The PDK used here is IHP SG13G2 with a modified .lib file: the timing, capacitance and power values were changed, while the .lef, .gds and wire RC files are unchanged. All results below are for the modified .lib, and differ from what the original PDK gives.

## src/rtl/button_pkg.sv

```systemverilog
// Shared types and default constants for the push-button front end.
// Latency: n/a (declarations only).
// Backpressure: n/a.
package button_pkg;

    typedef enum logic [1:0] {
        BTN_RELEASED,
        BTN_PRESS_PEND,
        BTN_PRESSED,
        BTN_REL_PEND
    } btn_state_t;

    // 10 ms debounce sample period at a 100 MHz clock
    localparam int BTN_SAMPLE_TICKS_100MHZ = 1_000_000;
    localparam int BTN_STABLE_SAMPLES      = 2;

endpackage

```

## src/rtl/button_debounce_channel.sv

```systemverilog
// One button channel: synchroniser, tick-sampled press/release FSM, press counter with sticky overflow.
// Latency: raw edge to pulse 3 + (STABLE_SAMPLES-1..STABLE_SAMPLES) ticks; count one cycle after pulse.
// Backpressure: none; pulses are single-cycle and never stall.
module button_debounce_channel
    import button_pkg::*;
#(
    parameter int STABLE_SAMPLES = BTN_STABLE_SAMPLES,
    parameter int COUNT_W        = 8,
    parameter int ACTIVE_LOW     = 1
) (
    input  logic               clk,
    input  logic               rst,
    input  logic               raw,
    input  logic               tick,
    input  logic               clear,
    output logic               debounced,
    output logic               press_pulse,
    output logic               release_pulse,
    output logic               overflow,
    output logic [COUNT_W-1:0] count
);

    localparam int   STAB_W  = $clog2(STABLE_SAMPLES + 1);
    localparam logic REL_LVL = (ACTIVE_LOW != 0);

    logic              sync1, sync2, sample;
    btn_state_t        state, state_nxt;
    logic [STAB_W-1:0] stab, stab_nxt, stab_inc;
    logic              stab_done;
    logic              press_nxt, release_nxt;

    always_ff @(posedge clk) begin
        if (rst) begin
            sync1 <= REL_LVL;
            sync2 <= REL_LVL;
        end else begin
            sync1 <= raw;
            sync2 <= sync1;
        end
    end

    assign sample    = sync2 ^ REL_LVL;
    assign stab_inc  = stab + STAB_W'(1);
    // stab is 0 in the settled states, so this also covers the STABLE_SAMPLES = 1 shortcut
    assign stab_done = (stab_inc == STAB_W'(STABLE_SAMPLES));

    always_comb begin
        state_nxt   = state;
        stab_nxt    = stab;
        press_nxt   = 1'b0;
        release_nxt = 1'b0;
        if (tick) begin
            case (state)
                BTN_RELEASED, BTN_PRESS_PEND: begin
                    if (!sample) begin
                        state_nxt = BTN_RELEASED;
                        stab_nxt  = '0;
                    end else if (stab_done) begin
                        state_nxt = BTN_PRESSED;
                        stab_nxt  = '0;
                        press_nxt = 1'b1;
                    end else begin
                        state_nxt = BTN_PRESS_PEND;
                        stab_nxt  = stab_inc;
                    end
                end
                BTN_PRESSED, BTN_REL_PEND: begin
                    if (sample) begin
                        state_nxt = BTN_PRESSED;
                        stab_nxt  = '0;
                    end else if (stab_done) begin
                        state_nxt   = BTN_RELEASED;
                        stab_nxt    = '0;
                        release_nxt = 1'b1;
                    end else begin
                        state_nxt = BTN_REL_PEND;
                        stab_nxt  = stab_inc;
                    end
                end
                default: begin
                    state_nxt = BTN_RELEASED;
                    stab_nxt  = '0;
                end
            endcase
        end
    end

    always_ff @(posedge clk) begin
        if (rst) begin
            state         <= BTN_RELEASED;
            stab          <= '0;
            press_pulse   <= 1'b0;
            release_pulse <= 1'b0;
        end else begin
            state         <= state_nxt;
            stab          <= stab_nxt;
            press_pulse   <= press_nxt;
            release_pulse <= release_nxt;
        end
    end

    assign debounced = (state == BTN_PRESSED) || (state == BTN_REL_PEND);

    // clear outranks a coincident press, which is then dropped
    always_ff @(posedge clk) begin
        if (rst || clear) begin
            count    <= '0;
            overflow <= 1'b0;
        end else if (press_pulse) begin
            count <= count + COUNT_W'(1);
            if (&count)
                overflow <= 1'b1;
        end
    end

endmodule

```

## src/rtl/button_press_tracker.sv

```systemverilog
// Multi-channel debounced button tracker with shared sample prescaler and registered LED count mux.
// Latency: LEDs follow a counter or sel change by one cycle.
// Backpressure: none; all outputs are free-running.
module button_press_tracker
    import button_pkg::*;
#(
    parameter int NUM_BUTTONS    = 4,
    parameter int SAMPLE_TICKS   = BTN_SAMPLE_TICKS_100MHZ,
    parameter int STABLE_SAMPLES = BTN_STABLE_SAMPLES,
    parameter int COUNT_W        = 8,
    parameter int ACTIVE_LOW     = 1,
    localparam int SEL_W         = (NUM_BUTTONS > 1) ? $clog2(NUM_BUTTONS) : 1
) (
    input  logic                   clk,
    input  logic                   rst,
    input  logic [NUM_BUTTONS-1:0] buttons,
    input  logic                   clear,
    input  logic [SEL_W-1:0]       sel,
    output logic [NUM_BUTTONS-1:0] debounced,
    output logic [NUM_BUTTONS-1:0] press_pulse,
    output logic [NUM_BUTTONS-1:0] release_pulse,
    output logic [NUM_BUTTONS-1:0] overflow,
    output logic [COUNT_W-1:0]     LEDs
);

    localparam int PRESC_W = $clog2(SAMPLE_TICKS);

    logic [PRESC_W-1:0] presc;
    logic               tick;
    logic [COUNT_W-1:0] counts [NUM_BUTTONS];
    logic [COUNT_W-1:0] led_nxt;

    assign tick = (presc == PRESC_W'(SAMPLE_TICKS - 1));

    always_ff @(posedge clk) begin
        if (rst || tick)
            presc <= '0;
        else
            presc <= presc + PRESC_W'(1);
    end

    for (genvar g = 0; g < NUM_BUTTONS; g++) begin : g_chan
        button_debounce_channel #(
            .STABLE_SAMPLES (STABLE_SAMPLES),
            .COUNT_W        (COUNT_W),
            .ACTIVE_LOW     (ACTIVE_LOW)
        ) u_chan (
            .clk           (clk),
            .rst           (rst),
            .raw           (buttons[g]),
            .tick          (tick),
            .clear         (clear),
            .debounced     (debounced[g]),
            .press_pulse   (press_pulse[g]),
            .release_pulse (release_pulse[g]),
            .overflow      (overflow[g]),
            .count         (counts[g])
        );
    end

    // sel values with no matching channel fall through to zero
    always_comb begin
        led_nxt = '0;
        for (int i = 0; i < NUM_BUTTONS; i++) begin
            if (int'(sel) == i)
                led_nxt = counts[i];
        end
    end

    always_ff @(posedge clk) begin
        if (rst)
            LEDs <= '0;
        else
            LEDs <= led_nxt;
    end

endmodule

```

## config.mk

```make
export PLATFORM = ihp-sg13g2
export DESIGN_NAME = button_press_tracker
export DESIGN_NICKNAME = d
export VERILOG_FILES = /design/src/rtl/button_pkg.sv /design/src/rtl/button_debounce_channel.sv /design/src/rtl/button_press_tracker.sv
export SDC_FILE = /design/constraint.sdc
export NUM_CORES = 1
export LEC_CHECK = 0
export ABC_AREA = 0
export BUFFER_PORTS_ARGS = -buffer_cell sg13g2_buf_2
export CAP_MARGIN = 20
export CORE_ASPECT_RATIO = 0.8
export CORE_MARGIN = 17
export CORE_UTILIZATION = 39
export CTS_BUF_LIST = sg13g2_buf_16
export DETAILED_ROUTE_END_ITERATION = 7
export GPL_TIMING_DRIVEN = 0
export LIB_FILES = /design/modified/sg13g2_stdcell_typ_1p20V_25C.lib
export MAX_ROUTING_LAYER = Metal4
export SLEW_MARGIN = 10
export SYNTH_ARGS = -nofsm -noshare
export SYNTH_HDL_FRONTEND = slang
export SYNTH_SLANG_ARGS = --single-unit
```

## constraint.sdc

```tcl
create_clock -name clk -period 1.17 [get_ports clk]
set_input_delay 0.1755 -clock clk [delete_from_list [all_inputs] [get_ports clk]]
set_output_delay 0.1755 -clock clk [all_outputs]
set_load 0.02 [all_outputs]
```

## ihp-sg13g2_excerpts/config.mk

```make
# Excerpt of ihp-sg13g2/config.mk
# A value set with ?= is a default, which the design's own settings replace.
export DONT_USE_CELLS += \
sg13g2_lgcp_1 \
sg13g2_sighold \
sg13g2_slgcp_1 \
sg13g2_dfrbp_2
export IO_PLACER_V ?= Metal2
export IO_PLACER_H ?= Metal3
export MIN_ROUTING_LAYER    ?= Metal2
export MAX_ROUTING_LAYER    ?= Metal5
```

## ihp-sg13g2_excerpts/tech.lef

```lef
# Excerpt of ihp-sg13g2/lef/sg13g2_tech.lef
LAYER Metal1
  TYPE ROUTING ;
  DIRECTION HORIZONTAL ;
  PITCH 0.42 ;
  WIDTH 0.16 ;
END Metal1
LAYER Metal2
  TYPE ROUTING ;
  DIRECTION VERTICAL ;
  PITCH 0.48 ;
  WIDTH 0.20 ;
END Metal2
LAYER Metal3
  TYPE ROUTING ;
  DIRECTION HORIZONTAL ;
  PITCH 0.42 ;
  WIDTH 0.20 ;
END Metal3
LAYER Metal4
  TYPE ROUTING ;
  DIRECTION VERTICAL ;
  PITCH 0.48 ;
  WIDTH 0.20 ;
END Metal4
LAYER Metal5
  TYPE ROUTING ;
  DIRECTION HORIZONTAL ;
  PITCH 0.42 ;
  WIDTH 0.20 ;
END Metal5
# Excerpt of ihp-sg13g2/lef/sg13g2_stdcell.lef
SITE CoreSite
  CLASS CORE ;
  SIZE 0.48 BY 3.78 ;
END CoreSite
```

## ihp-sg13g2_excerpts/setRC.tcl

```tcl
# Excerpt of ihp-sg13g2/setRC.tcl
# kohm/um and pF/um, for estimates until the routed wires are extracted.
set_layer_rc -layer Metal2 -resistance 2.53519E-03 -capacitance 1.69121E-04
set_layer_rc -layer Metal3 -resistance 1.54329E-03 -capacitance 1.82832E-04
set_layer_rc -layer Metal4 -resistance 6.31424E-04 -capacitance 1.66454E-04
set_layer_rc -layer Metal5 -resistance 6.84051E-04 -capacitance 8.57431E-05
set_wire_rc -signal -resistance 2.07259E-03 -capacitance 1.73072E-04
set_wire_rc -clock -resistance 2.48603E-03 -capacitance 1.44812E-04
```

## ihp-sg13g2_excerpts/modified/cells.lib

```liberty
/* Modified .lib (not the original IHP SG13G2 values) */
/* Excerpt of the modified library that the flow read. It holds, for a selection of cell families,
   the type with the most total area after synthesis. It also covers part of the worst setup path
   after synthesis. Some of that path's arcs have their delay table, with only the index points near
   the path's slews and loads. Of an arc's conditions, only those that set its delay on the path are
   kept. Further tables are examples, with their first few index points only. Other cells,
   attributes and tables are omitted. */
/* /design/modified/sg13g2_stdcell_typ_1p20V_25C.lib (modified) */
library (sg13g2_stdcell_typ_1p20V_25C) {
  delay_model : table_lookup;
  capacitive_load_unit (1,pf);
  leakage_power_unit : "1pW";
  time_unit : "1ns";
  voltage_unit : "1V";
  nom_voltage : 1.2;
  power_lut_template (POWER_7x7ds1) {
    variable_1 : input_transition_time;
    variable_2 : total_output_net_capacitance;
  }
  lu_table_template (TIMING_DELAY_7x7ds1) {
    variable_1 : input_net_transition;
    variable_2 : total_output_net_capacitance;
  }
  power_lut_template (passive_POWER_7x1ds1) {
    variable_1 : input_transition_time;
  }
  cell (sg13g2_a21oi_1) {
    area : 9.072;
    cell_leakage_power : 198.045;
    pin (Y) {
      direction : "output";
      function : "!((A1*A2)+B1)";
      timing () {
        related_pin : "A1";
        timing_sense : negative_unate;
        timing_type : combinational;
        cell_rise (TIMING_DELAY_7x7ds1) {
          index_1 ("0.0186, 0.0966, 0.174");
          index_2 ("0.001, 0.0234, 0.039");
          values ( \
            "0.0295534, 0.112583, 0.169304", \
            "0.0457681, 0.133032, 0.19002", \
            "0.0546441, 0.150225, 0.207938" \
          );
        }
      }
    }
    pin (A1) {
      direction : "input";
      capacitance : 0.00328517;
      rise_capacitance : 0.00325465;
      fall_capacitance : 0.00331569;
    }
    pin (A2) {
      direction : "input";
      capacitance : 0.00332394;
      rise_capacitance : 0.00337444;
      fall_capacitance : 0.00327344;
    }
    pin (B1) {
      direction : "input";
      capacitance : 0.00313734;
      rise_capacitance : 0.00321419;
      fall_capacitance : 0.00306049;
    }
  }
  cell (sg13g2_and4_1) {
    area : 14.5152;
    cell_leakage_power : 267.36;
    pin (X) {
      direction : "output";
      function : "(A*B*C*D)";
      timing () {
        related_pin : "A";
        timing_sense : positive_unate;
        timing_type : combinational;
        cell_rise (TIMING_DELAY_7x7ds1) {
          index_1 ("0.0186, 0.0966");
          index_2 ("0.001, 0.0234, 0.039");
          values ( \
            "0.0705455, 0.121923, 0.150175", \
            "0.0891932, 0.140996, 0.169198" \
          );
        }
      }
    }
    pin (A) {
      direction : "input";
      capacitance : 0.00229868;
      rise_capacitance : 0.00228571;
      fall_capacitance : 0.00231165;
    }
    pin (B) {
      direction : "input";
      capacitance : 0.00242092;
      rise_capacitance : 0.00245435;
      fall_capacitance : 0.00238747;
    }
    pin (C) {
      direction : "input";
      capacitance : 0.00241645;
      rise_capacitance : 0.00245892;
      fall_capacitance : 0.00237399;
    }
    pin (D) {
      direction : "input";
      capacitance : 0.00242418;
      rise_capacitance : 0.0024758;
      fall_capacitance : 0.00237254;
    }
  }
  cell (sg13g2_buf_1) {
    area : 7.2576;
    cell_leakage_power : 118.039;
    pin (X) {
      direction : "output";
      function : "A";
      timing () {
        related_pin : "A";
        timing_sense : positive_unate;
        timing_type : combinational;
        cell_rise (TIMING_DELAY_7x7ds1) {
          index_1 ("0.0186, 0.0966, 0.174");
          index_2 ("0.001, 0.0234, 0.039");
          values ( \
            "0.0352876, 0.0818736, 0.112813", \
            "0.0589118, 0.105952, 0.136941", \
            "0.0736895, 0.121253, 0.152184" \
          );
        }
      }
    }
    pin (A) {
      direction : "input";
      capacitance : 0.00228602;
      rise_capacitance : 0.00231566;
      fall_capacitance : 0.00225639;
    }
  }
  cell (sg13g2_dfrbpq_1) {
    area : 48.9888;
    cell_leakage_power : 597.304;
    pin (Q) {
      direction : "output";
      function : "IQ";
      timing () {
        related_pin : "CLK";
        timing_sense : non_unate;
        timing_type : rising_edge;
        cell_fall (TIMING_DELAY_7x7ds1) {
          index_1 ("0.0186, 0.0966");
          index_2 ("0.0234, 0.039");
          values ( \
            "0.190297, 0.221795", \
            "0.224636, 0.256259" \
          );
        }
      }
    }
    pin (CLK) {
      direction : "input";
      capacitance : 0.00335131;
      rise_capacitance : 0.00359291;
      fall_capacitance : 0.00306944;
      internal_power () {
        rise_power (passive_POWER_7x1ds1) {
          index_1 ("0.0186, 0.0966");
          values ( \
            "0.0193319, 0.0186559" \
          );
        }
      }
    }
    pin (D) {
      direction : "input";
      capacitance : 0.00171774;
      rise_capacitance : 0.00170553;
      fall_capacitance : 0.00172996;
    }
    pin (RESET_B) {
      direction : "input";
      capacitance : 0.00615486;
      rise_capacitance : 0.00616687;
      fall_capacitance : 0.00614484;
    }
    ff (IQ,IQN) {
      clear : "RESET_B'";
      clocked_on : "CLK";
      next_state : "D";
    }
  }
  cell (sg13g2_inv_1) {
    area : 5.4432;
    cell_leakage_power : 123.486;
    pin (Y) {
      direction : "output";
      function : "!(A)";
      timing () {
        related_pin : "A";
        timing_sense : negative_unate;
        timing_type : combinational;
        cell_rise (TIMING_DELAY_7x7ds1) {
          index_1 ("0.0186, 0.0966, 0.174");
          index_2 ("0.001, 0.0234");
          values ( \
            "0.0127501, 0.0526361", \
            "0.0246967, 0.078975", \
            "0.0306648, 0.0998386" \
          );
        }
      }
    }
    pin (A) {
      direction : "input";
      capacitance : 0.00255203;
      rise_capacitance : 0.00259809;
      fall_capacitance : 0.00250598;
    }
  }
  cell (sg13g2_mux2_1) {
    area : 18.144;
    pin (X) {
      direction : "output";
      function : "(!S*A0)+(S*A1)";
      timing () {
        related_pin : "S";
        timing_sense : negative_unate;
        timing_type : combinational;
        when : "(A0 * !A1)";
        cell_fall (TIMING_DELAY_7x7ds1) {
          index_1 ("0.0966, 0.174");
          index_2 ("0.001, 0.0234, 0.039");
          values ( \
            "0.161672, 0.223717, 0.257791", \
            "0.18167, 0.243604, 0.277818" \
          );
        }
      }
    }
    pin (A0) {
      direction : "input";
      capacitance : 0.00342008;
      rise_capacitance : 0.0034723;
      fall_capacitance : 0.00336784;
    }
    pin (A1) {
      direction : "input";
      capacitance : 0.00354807;
      rise_capacitance : 0.00360009;
      fall_capacitance : 0.00349605;
    }
    pin (S) {
      direction : "input";
      capacitance : 0.00621188;
      rise_capacitance : 0.00626881;
      fall_capacitance : 0.00615496;
    }
  }
  cell (sg13g2_mux4_1) {
    area : 38.1024;
    cell_leakage_power : 492.874;
    pin (X) {
      direction : "output";
      function : "(A0*(!S0*!S1))+(A1*(S0*!S1))+(A2*(!S0*S1))+(A3*(S0*S1))";
    }
    pin (A0) {
      direction : "input";
      capacitance : 0.00342235;
      rise_capacitance : 0.00347583;
      fall_capacitance : 0.00336887;
    }
    pin (A1) {
      direction : "input";
      capacitance : 0.00339448;
      rise_capacitance : 0.00344468;
      fall_capacitance : 0.0033443;
    }
    pin (A2) {
      direction : "input";
      capacitance : 0.00342069;
      rise_capacitance : 0.00347204;
      fall_capacitance : 0.00336934;
    }
    pin (A3) {
      direction : "input";
      capacitance : 0.00349666;
      rise_capacitance : 0.00354657;
      fall_capacitance : 0.00344673;
    }
    pin (S0) {
      direction : "input";
      capacitance : 0.010146;
      rise_capacitance : 0.0120917;
      fall_capacitance : 0.00820029;
    }
    pin (S1) {
      direction : "input";
      capacitance : 0.0061722;
      rise_capacitance : 0.00624016;
      fall_capacitance : 0.00610424;
    }
  }
  cell (sg13g2_nand3_1) {
    area : 9.072;
    cell_leakage_power : 171.754;
    pin (Y) {
      direction : "output";
      function : "!(A*B*C)";
    }
    pin (A) {
      direction : "input";
      capacitance : 0.00308135;
      rise_capacitance : 0.00311984;
      fall_capacitance : 0.00304287;
    }
    pin (B) {
      direction : "input";
      capacitance : 0.00322015;
      rise_capacitance : 0.00333295;
      fall_capacitance : 0.00310735;
    }
    pin (C) {
      direction : "input";
      capacitance : 0.00318771;
      rise_capacitance : 0.00331727;
      fall_capacitance : 0.00305816;
    }
  }
  cell (sg13g2_nand4_1) {
    area : 10.8864;
    pin (Y) {
      direction : "output";
      function : "!(A*B*C*D)";
      timing () {
        related_pin : "D";
        timing_sense : negative_unate;
        timing_type : combinational;
        cell_fall (TIMING_DELAY_7x7ds1) {
          index_1 ("0.0186, 0.0966, 0.174, 0.3294");
          index_2 ("0.001, 0.0234");
          values ( \
            "0.0489442, 0.153925", \
            "0.0641885, 0.171091", \
            "0.074635, 0.184927", \
            "0.0899691, 0.208869" \
          );
        }
      }
    }
    pin (A) {
      direction : "input";
      capacitance : 0.003072;
      rise_capacitance : 0.00310564;
      fall_capacitance : 0.00303835;
    }
    pin (B) {
      direction : "input";
      capacitance : 0.00322106;
      rise_capacitance : 0.00332447;
      fall_capacitance : 0.00311765;
    }
    pin (C) {
      direction : "input";
      capacitance : 0.0032411;
      rise_capacitance : 0.00335811;
      fall_capacitance : 0.0031241;
    }
    pin (D) {
      direction : "input";
      capacitance : 0.00320929;
      rise_capacitance : 0.00333976;
      fall_capacitance : 0.00307884;
    }
  }
  cell (sg13g2_nor2_1) {
    area : 7.2576;
    cell_leakage_power : 139.311;
    pin (Y) {
      direction : "output";
      function : "!(A+B)";
      internal_power () {
        related_pin : "B";
        rise_power (POWER_7x7ds1) {
          index_1 ("0.0186, 0.0966, 0.174");
          index_2 ("0.001, 0.0234, 0.039");
          values ( \
            "0.00270526, 0.00321125, 0.00321429", \
            "0.00260423, 0.00290449, 0.00294751", \
            "0.00279085, 0.0028777, 0.00290076" \
          );
        }
      }
    }
    pin (A) {
      direction : "input";
      capacitance : 0.00340556;
      rise_capacitance : 0.00337364;
      fall_capacitance : 0.00343748;
    }
    pin (B) {
      direction : "input";
      capacitance : 0.00326935;
      rise_capacitance : 0.0033519;
      fall_capacitance : 0.00318678;
    }
  }
  cell (sg13g2_nor3_1) {
    area : 9.072;
    pin (Y) {
      direction : "output";
      function : "!(A+B+C)";
      timing () {
        related_pin : "B";
        timing_sense : negative_unate;
        timing_type : combinational;
        cell_rise (TIMING_DELAY_7x7ds1) {
          index_1 ("0.0966, 0.174");
          index_2 ("0.001, 0.0234");
          values ( \
            "0.0800808, 0.248082", \
            "0.0933111, 0.26986" \
          );
        }
      }
    }
    pin (A) {
      direction : "input";
      capacitance : 0.0033723;
      rise_capacitance : 0.00332655;
      fall_capacitance : 0.00341804;
    }
    pin (B) {
      direction : "input";
      capacitance : 0.00338493;
      rise_capacitance : 0.00337417;
      fall_capacitance : 0.00339571;
    }
    pin (C) {
      direction : "input";
      capacitance : 0.00324661;
      rise_capacitance : 0.00333332;
      fall_capacitance : 0.0031599;
    }
  }
  cell (sg13g2_nor4_2) {
    area : 21.7728;
    pin (Y) {
      direction : "output";
      function : "!(A+B+C+D)";
      timing () {
        related_pin : "B";
        timing_sense : negative_unate;
        timing_type : combinational;
        cell_rise (TIMING_DELAY_7x7ds1) {
          index_1 ("0.0186, 0.0966");
          index_2 ("0.001, 0.0468");
          values ( \
            "0.0883137, 0.316403", \
            "0.109371, 0.338564" \
          );
        }
      }
    }
    pin (A) {
      direction : "input";
      capacitance : 0.00644995;
      rise_capacitance : 0.00637543;
      fall_capacitance : 0.00652445;
    }
    pin (B) {
      direction : "input";
      capacitance : 0.00640322;
      rise_capacitance : 0.00638379;
      fall_capacitance : 0.00642264;
    }
    pin (C) {
      direction : "input";
      capacitance : 0.00635271;
      rise_capacitance : 0.00638417;
      fall_capacitance : 0.00632125;
    }
    pin (D) {
      direction : "input";
      capacitance : 0.00619805;
      rise_capacitance : 0.00640492;
      fall_capacitance : 0.00599117;
    }
  }
  cell (sg13g2_o21ai_1) {
    area : 9.072;
    cell_leakage_power : 202.624;
    pin (Y) {
      direction : "output";
      function : "!((A1+A2)*B1)";
      timing () {
        related_pin : "A1";
        timing_sense : negative_unate;
        timing_type : combinational;
        cell_rise (TIMING_DELAY_7x7ds1) {
          index_1 ("0.0186, 0.0966");
          index_2 ("0.001, 0.0234, 0.039");
          values ( \
            "0.0554784, 0.18561, 0.274717", \
            "0.0791391, 0.212507, 0.301848" \
          );
        }
      }
    }
    pin (A1) {
      direction : "input";
      capacitance : 0.00428187;
      rise_capacitance : 0.00439951;
      fall_capacitance : 0.00416423;
    }
    pin (A2) {
      direction : "input";
      capacitance : 0.00424256;
      rise_capacitance : 0.00447998;
      fall_capacitance : 0.00400515;
    }
    pin (B1) {
      direction : "input";
      capacitance : 0.00407623;
      rise_capacitance : 0.00419052;
      fall_capacitance : 0.00396194;
    }
  }
  cell (sg13g2_or2_1) {
    area : 9.072;
    cell_leakage_power : 197.619;
    pin (X) {
      direction : "output";
      function : "(A+B)";
      timing () {
        related_pin : "A";
        timing_sense : positive_unate;
        timing_type : combinational;
        cell_rise (TIMING_DELAY_7x7ds1) {
          index_1 ("0.0186, 0.0966");
          index_2 ("0.001, 0.0234, 0.039");
          values ( \
            "0.040584, 0.0880855, 0.119357", \
            "0.0673419, 0.11522, 0.14653" \
          );
        }
      }
    }
    pin (A) {
      direction : "input";
      capacitance : 0.00288844;
      rise_capacitance : 0.00287738;
      fall_capacitance : 0.00289948;
    }
    pin (B) {
      direction : "input";
      capacitance : 0.00268763;
      rise_capacitance : 0.00274828;
      fall_capacitance : 0.00262697;
    }
  }
  cell (sg13g2_tiehi) {
    area : 7.2576;
    cell_leakage_power : 96.9704;
    pin (L_HI) {
      direction : "output";
      function : "1";
    }
  }
  cell (sg13g2_xor2_1) {
    area : 14.5152;
    cell_leakage_power : 258.744;
    pin (X) {
      direction : "output";
      function : "(A^B)";
      timing () {
        related_pin : "A";
        timing_sense : non_unate;
        timing_type : combinational;
        cell_rise (TIMING_DELAY_7x7ds1) {
          index_1 ("0.0186, 0.0966");
          index_2 ("0.001, 0.0234");
          values ( \
            "0.0481555, 0.156347", \
            "0.0716185, 0.183489" \
          );
        }
      }
      internal_power () {
        related_pin : "B";
        rise_power (POWER_7x7ds1) {
          index_1 ("0.0186, 0.0966");
          index_2 ("0.001, 0.0234, 0.039");
          values ( \
            "0.00786684, 0.00740331, 0.00716366", \
            "0.00709535, 0.0070339, 0.00687906" \
          );
        }
      }
    }
    pin (A) {
      direction : "input";
      capacitance : 0.00620489;
      rise_capacitance : 0.00627874;
      fall_capacitance : 0.00613103;
    }
    pin (B) {
      direction : "input";
      capacitance : 0.00554646;
      rise_capacitance : 0.00563411;
      fall_capacitance : 0.00545881;
    }
  }
}
```

# results with the modified .lib
# The excerpt's cells in the synthesized netlist

Instances and area:

| cell                          | count | total area (um^2) |
|---|---|---|
| dfrbpq_1                      | 92    | 4507.0 |
| xor2_1                        | 26    | 377.4 |
| nor2_1                        | 50    | 362.9 |
| mux4_1                        | 8     | 304.8 |
| buf_1                         | 36    | 261.3 |
| nand3_1                       | 20    | 181.4 |
| nand4_1                       | 15    | 163.3 |
| a21oi_1                       | 16    | 145.2 |
| o21ai_1                       | 15    | 136.1 |
| or2_1                         | 14    | 127.0 |
| nor3_1                        | 13    | 117.9 |
| and4_1                        | 7     | 101.6 |
| mux2_1                        | 5     | 90.7 |
| inv_1                         | 15    | 81.6 |
| nor4_2                        | 1     | 21.8 |
| tiehi                         | 1     | 7.3 |
| types not in the excerpt (14) | 91    | 965.3 |
| all cells                     | 425   | 7952.5 |

# Slew, load and delay along the worst setup path after synthesis

Ideal clock, no wire load.

Path kind: reg2reg
Clock arrival at the launching flip-flop: 0.0000 ns

Arcs:

| cell     | pins     | edges        | input transition (ns) | load capacitance (pF) | arc delay (ns) | output arrival (ns) |
|---|---|---|---|---|---|---|
| dfrbpq_1 | CLK to Q | rise to fall | 0.0000                | 0.0264                | 0.1882         | 0.1882 |
| nor4_2   | B to Y   | fall to rise | 0.0798                | 0.0092                | 0.1456         | 0.3338 |
| nand4_1  | D to Y   | rise to fall | 0.1172                | 0.0204                | 0.1602         | 0.4940 |
| nor3_1   | B to Y   | fall to rise | 0.1498                | 0.0063                | 0.1301         | 0.6241 |
| mux2_1   | S to X   | rise to fall | 0.1071                | 0.0017                | 0.1664         | 0.7905 |

Data arrival time: 0.7905 ns
Data required time: 1.0596 ns
Setup slack: 0.2691 ns

# results with the modified .lib
==> run_results.csv <==
group,metric,value,unit
placed_design,io_buffer_count,29,
critical_path,arrival,1100,ps
logic_synthesis,synth_ff_type,"dfrbpq_1",
die,row_count,33,
logic_synthesis,synth-seq-cells,92,
min_path,min_to,"g_chan[1].u_chan.sync1",
critical_path,crit_family,"simple AND/OR/NAND/NOR gates",
logic_synthesis,syn-cell-area,0.007953,mm^2
cts,cts_tree,"built",
sta,max_clock_freq,945.0,MHz
grt,grt_antenna_before_repair,0,
cts,clkTransAtPathRegs,20,ps
grt,grt_max_degree,17,
critical_path,r2r_end,"g_chan[3].u_chan.state[1]",
drt,wire_per_inst,21.74,um
drt,drt_iter0_markers,163,
sta,rsz0062_at_grt,"true",
sta,fin_skew,7.565,ps
power_and_ir_drop,total_power,12.65,mW
final_layout,syn2layout_area_growth,22.52,%
sta,period_share,90.45,%
drt,dr_total_vias,3047,
sta,final-hold-violation-count,0,
sta,final.min_clock_period,1058,ps
grt,grt_first_pass_wirelength,20710,um
cts,clk_latency,150,ps
placed_design,dp_hpwl,9401,um
die,die_area,0.03132,mm^2
critical_path,startpoint_type,"flop",
cts,cts_setup_buffers,0,
final_layout,register_area,0.004507,mm^2
min_path,hp-class,"input port to flop",
critical_path,cpPeakStageDelay,240,ps
grt,grt_pass1_vias,3272,
critical_path,crit_slowest_cell,"nand4_1",
die,start_util,40.01,%
die,coreArea,0.01988,mm^2
logic_synthesis,ys_types,30,
die,io_pins,33,
cts,ctsHtreeMaxLevel,4,
outcome,violations,"max-fanout violations",
grt,grt_overflow,0,
outcome,status,"finished, violations left",
critical_path,required,1210,ps
final_layout,diodes,0,
critical_path,end_kind,"flop",
drt,firstDrtPassIters,4,
drt,ant_nets,0,
power_and_ir_drop,powerDensity,1298,mW/mm^2
critical_path,path_cells,"nor4_2 > nand4_1 > nor3_1 > mux2_1",
critical_path,r2r-start,"presc[8]",
die,die_w,193.7,um
logic_synthesis,ys_seq_area_share,56.67,%
cts,numCtsBuffers,17,
logic_synthesis,ys_warn_count,1,
job,drv_cap,0,
die,taps,0,
sta,setup_viol,0,
power_and_ir_drop,p_leak,1098,nW
critical_path,path_buf_inv,0,
sta,tightestPinTransition,306.0,ps
cts,clock_sinks,92,
logic_synthesis,avgSynthCellArea,18.71,um^2
placed_design,place.gp.congestion,0.5511,
critical_path,r2r_setup_slack,110,ps
critical_path,critical_path_class,"flop to flop",
sta,drv_slew,0,
min_path,hold_start,"buttons[1]",
drt,drc,0,
sta,drv_fanout,1,
min_path,hold_depth,2,
critical_path,reg2regPathDepth,4,
grt,grtUsageTotal,7.909,%
logic_synthesis,netlist_instances,425,
critical_path,path_max_fanout,6,
cts,clockBufferDepth,2,
final_layout,fin_nets,583,
final_layout,utilization,49.01,%
cts,hold_buffers,0,
cts,cts_root_buf,"buf_16",
final_layout,post_route_cells_drive_above_1_share,9.722,%
drt,wl,12520,um
final_layout,multi_input_area,0.003030,mm^2
power_and_ir_drop,ir_drop,12480,uV
sta,maxSlewHeadroom,87.80,%
drt,vias_per_cell,5.290,
die,die_h,161.7,um
final_layout,fillers,1117,
how the worst max path moves through the flow:
stage / slack, ps / end / cells past startpoint / startpoint
after floorplan: 270 / g_chan[0].u_chan.state[1] / 4 / presc[10]
after global placement: 110 / g_chan[3].u_chan.state[1] / 4 / presc[10]
after detailed placement: 50 / presc[12] / 8 / presc[10]
after CTS: 50 / presc[12] / 8 / presc[10]
after global routing: -7 / g_chan[3].u_chan.state[1] / 4 / presc[8]
final: 110 / g_chan[3].u_chan.state[1] / 4 / presc[8]
cell usage in the layout, fill, tap and decap left out, drive strengths merged:
| master | Yosys | final |
|---|---|---|
| buf | 41 | 97 |
| dfrbpq | 92 | 92 |
| tiehi | 1 | 92 |
| nor2 | 50 | 50 |
| xor2 | 26 | 26 |
| nand2 | 22 | 22 |
| nand3 | 20 | 20 |
| nor2b | 19 | 19 |
| inv | 15 | 19 |
| xnor2 | 17 | 17 |
| a21oi | 16 | 16 |
| nand4 | 15 | 15 |
| o21ai | 15 | 15 |
| or2 | 14 | 14 |
| nor3 | 13 | 13 |
| nor4 | 10 | 10 |
| and4 | 9 | 9 |
| and2 | 8 | 8 |
| mux4 | 8 | 8 |
| mux2 | 5 | 5 |
| or3 | 4 | 4 |
| nand3b | 3 | 3 |
| and3 | 1 | 1 |
| a21o | 1 | 1 |
cells in the mapped netlist, types with 2 or more instances:
cell type	instances	area (um^2)
a21oi_1	16	145.2
mux4_1	8	304.8
nor4_1	9	97.98
inv_1	15	81.65
and4_1	7	101.6
nand4_1	15	163.3
o21ai_1	15	136.1
buf_1	36	261.3
and4_2	2	32.66
nor2b_1	19	172.4
and2_1	8	72.58
or2_1	14	127.0
nand3b_1	3	38.10
xor2_1	26	377.4
nor3_1	13	117.9
buf_2	3	27.22
nor2_1	50	362.9
or3_1	4	50.80
dfrbpq_1	92	4507
nand2_1	21	152.4
xnor2_1	17	246.8
mux2_1	5	90.72
nand3_1	20	181.4
logic make-up after synthesis:
logic type	share of synthesized area, %
buffers and inverters	5.133
muxes	4.974
DFF	56.67
other	0.09126
xor gates and xnor gates	7.849
AOI/OAI and AO/OA	3.696
and+or+nand+nor	21.58
stage by stage:
stage	instance area, um^2	hold WS (ps)	std cells	setup TNS [ps]	setup WS [ps]
after floorplan	8613	217.5	516	0	269.1
after global placement	8876	227.0	545	0	109.1
after detailed placement	8949	226.8	555	0	53.12
after CTS	9742	143.4	576	0	51.06
after global routing	9743	147.0	576	-7.276	-7.276
final	9743	160.6	576	0	111.8
flip-flops by register name, summed over array words and instances (netlist names):
signal	flops
LEDs	8
g_chan.u_chan.sync1	4
presc	20
g_chan.u_chan.state	4
g_chan.u_chan.release_pulse	4
g_chan.u_chan.sync2	4
g_chan.u_chan.count	32
g_chan.u_chan.press_pulse	4
g_chan.u_chan.overflow	4
g_chan.u_chan.stab	8
where the power goes:
| part | switching, mW | internal (mW) | total, mW |
|---|---|---|---|
| Clock | 1.02 | 3.95 | 4.97 |
| Sequential | 0.0108 | 7.47 | 7.48 |
| Combinational | 0.101 | 0.0959 | 0.197 |
final cells by class:
type	count	share of cell area, %
repair buffers	39	3.464
inverters	15	0.8380
plain buffers	41	3.352
clock inverters	4	0.2235
multi-input cells	276	31.10
clock buffers	17	7.914
tie cells	92	6.853
flip-flops and latches	92	46.26
what timing repair did:
item                       4_1_cts  5_1_grt
hold endpoints to repair         0        0
setup endpoints to repair        0        7
gates resized for setup          0        1
layer usage:
layer / GRT usage, % / vias to the layer above / routed length [um]
Metal2: 14.35 / 1308 / 6861
Metal1: - / 1704 / -
Metal4: 0 / 0 / 178
Metal3: 9.078 / 35 / 5483
Metal5: - / - / 0
Note: power is estimated with default switching activity, not from simulation.
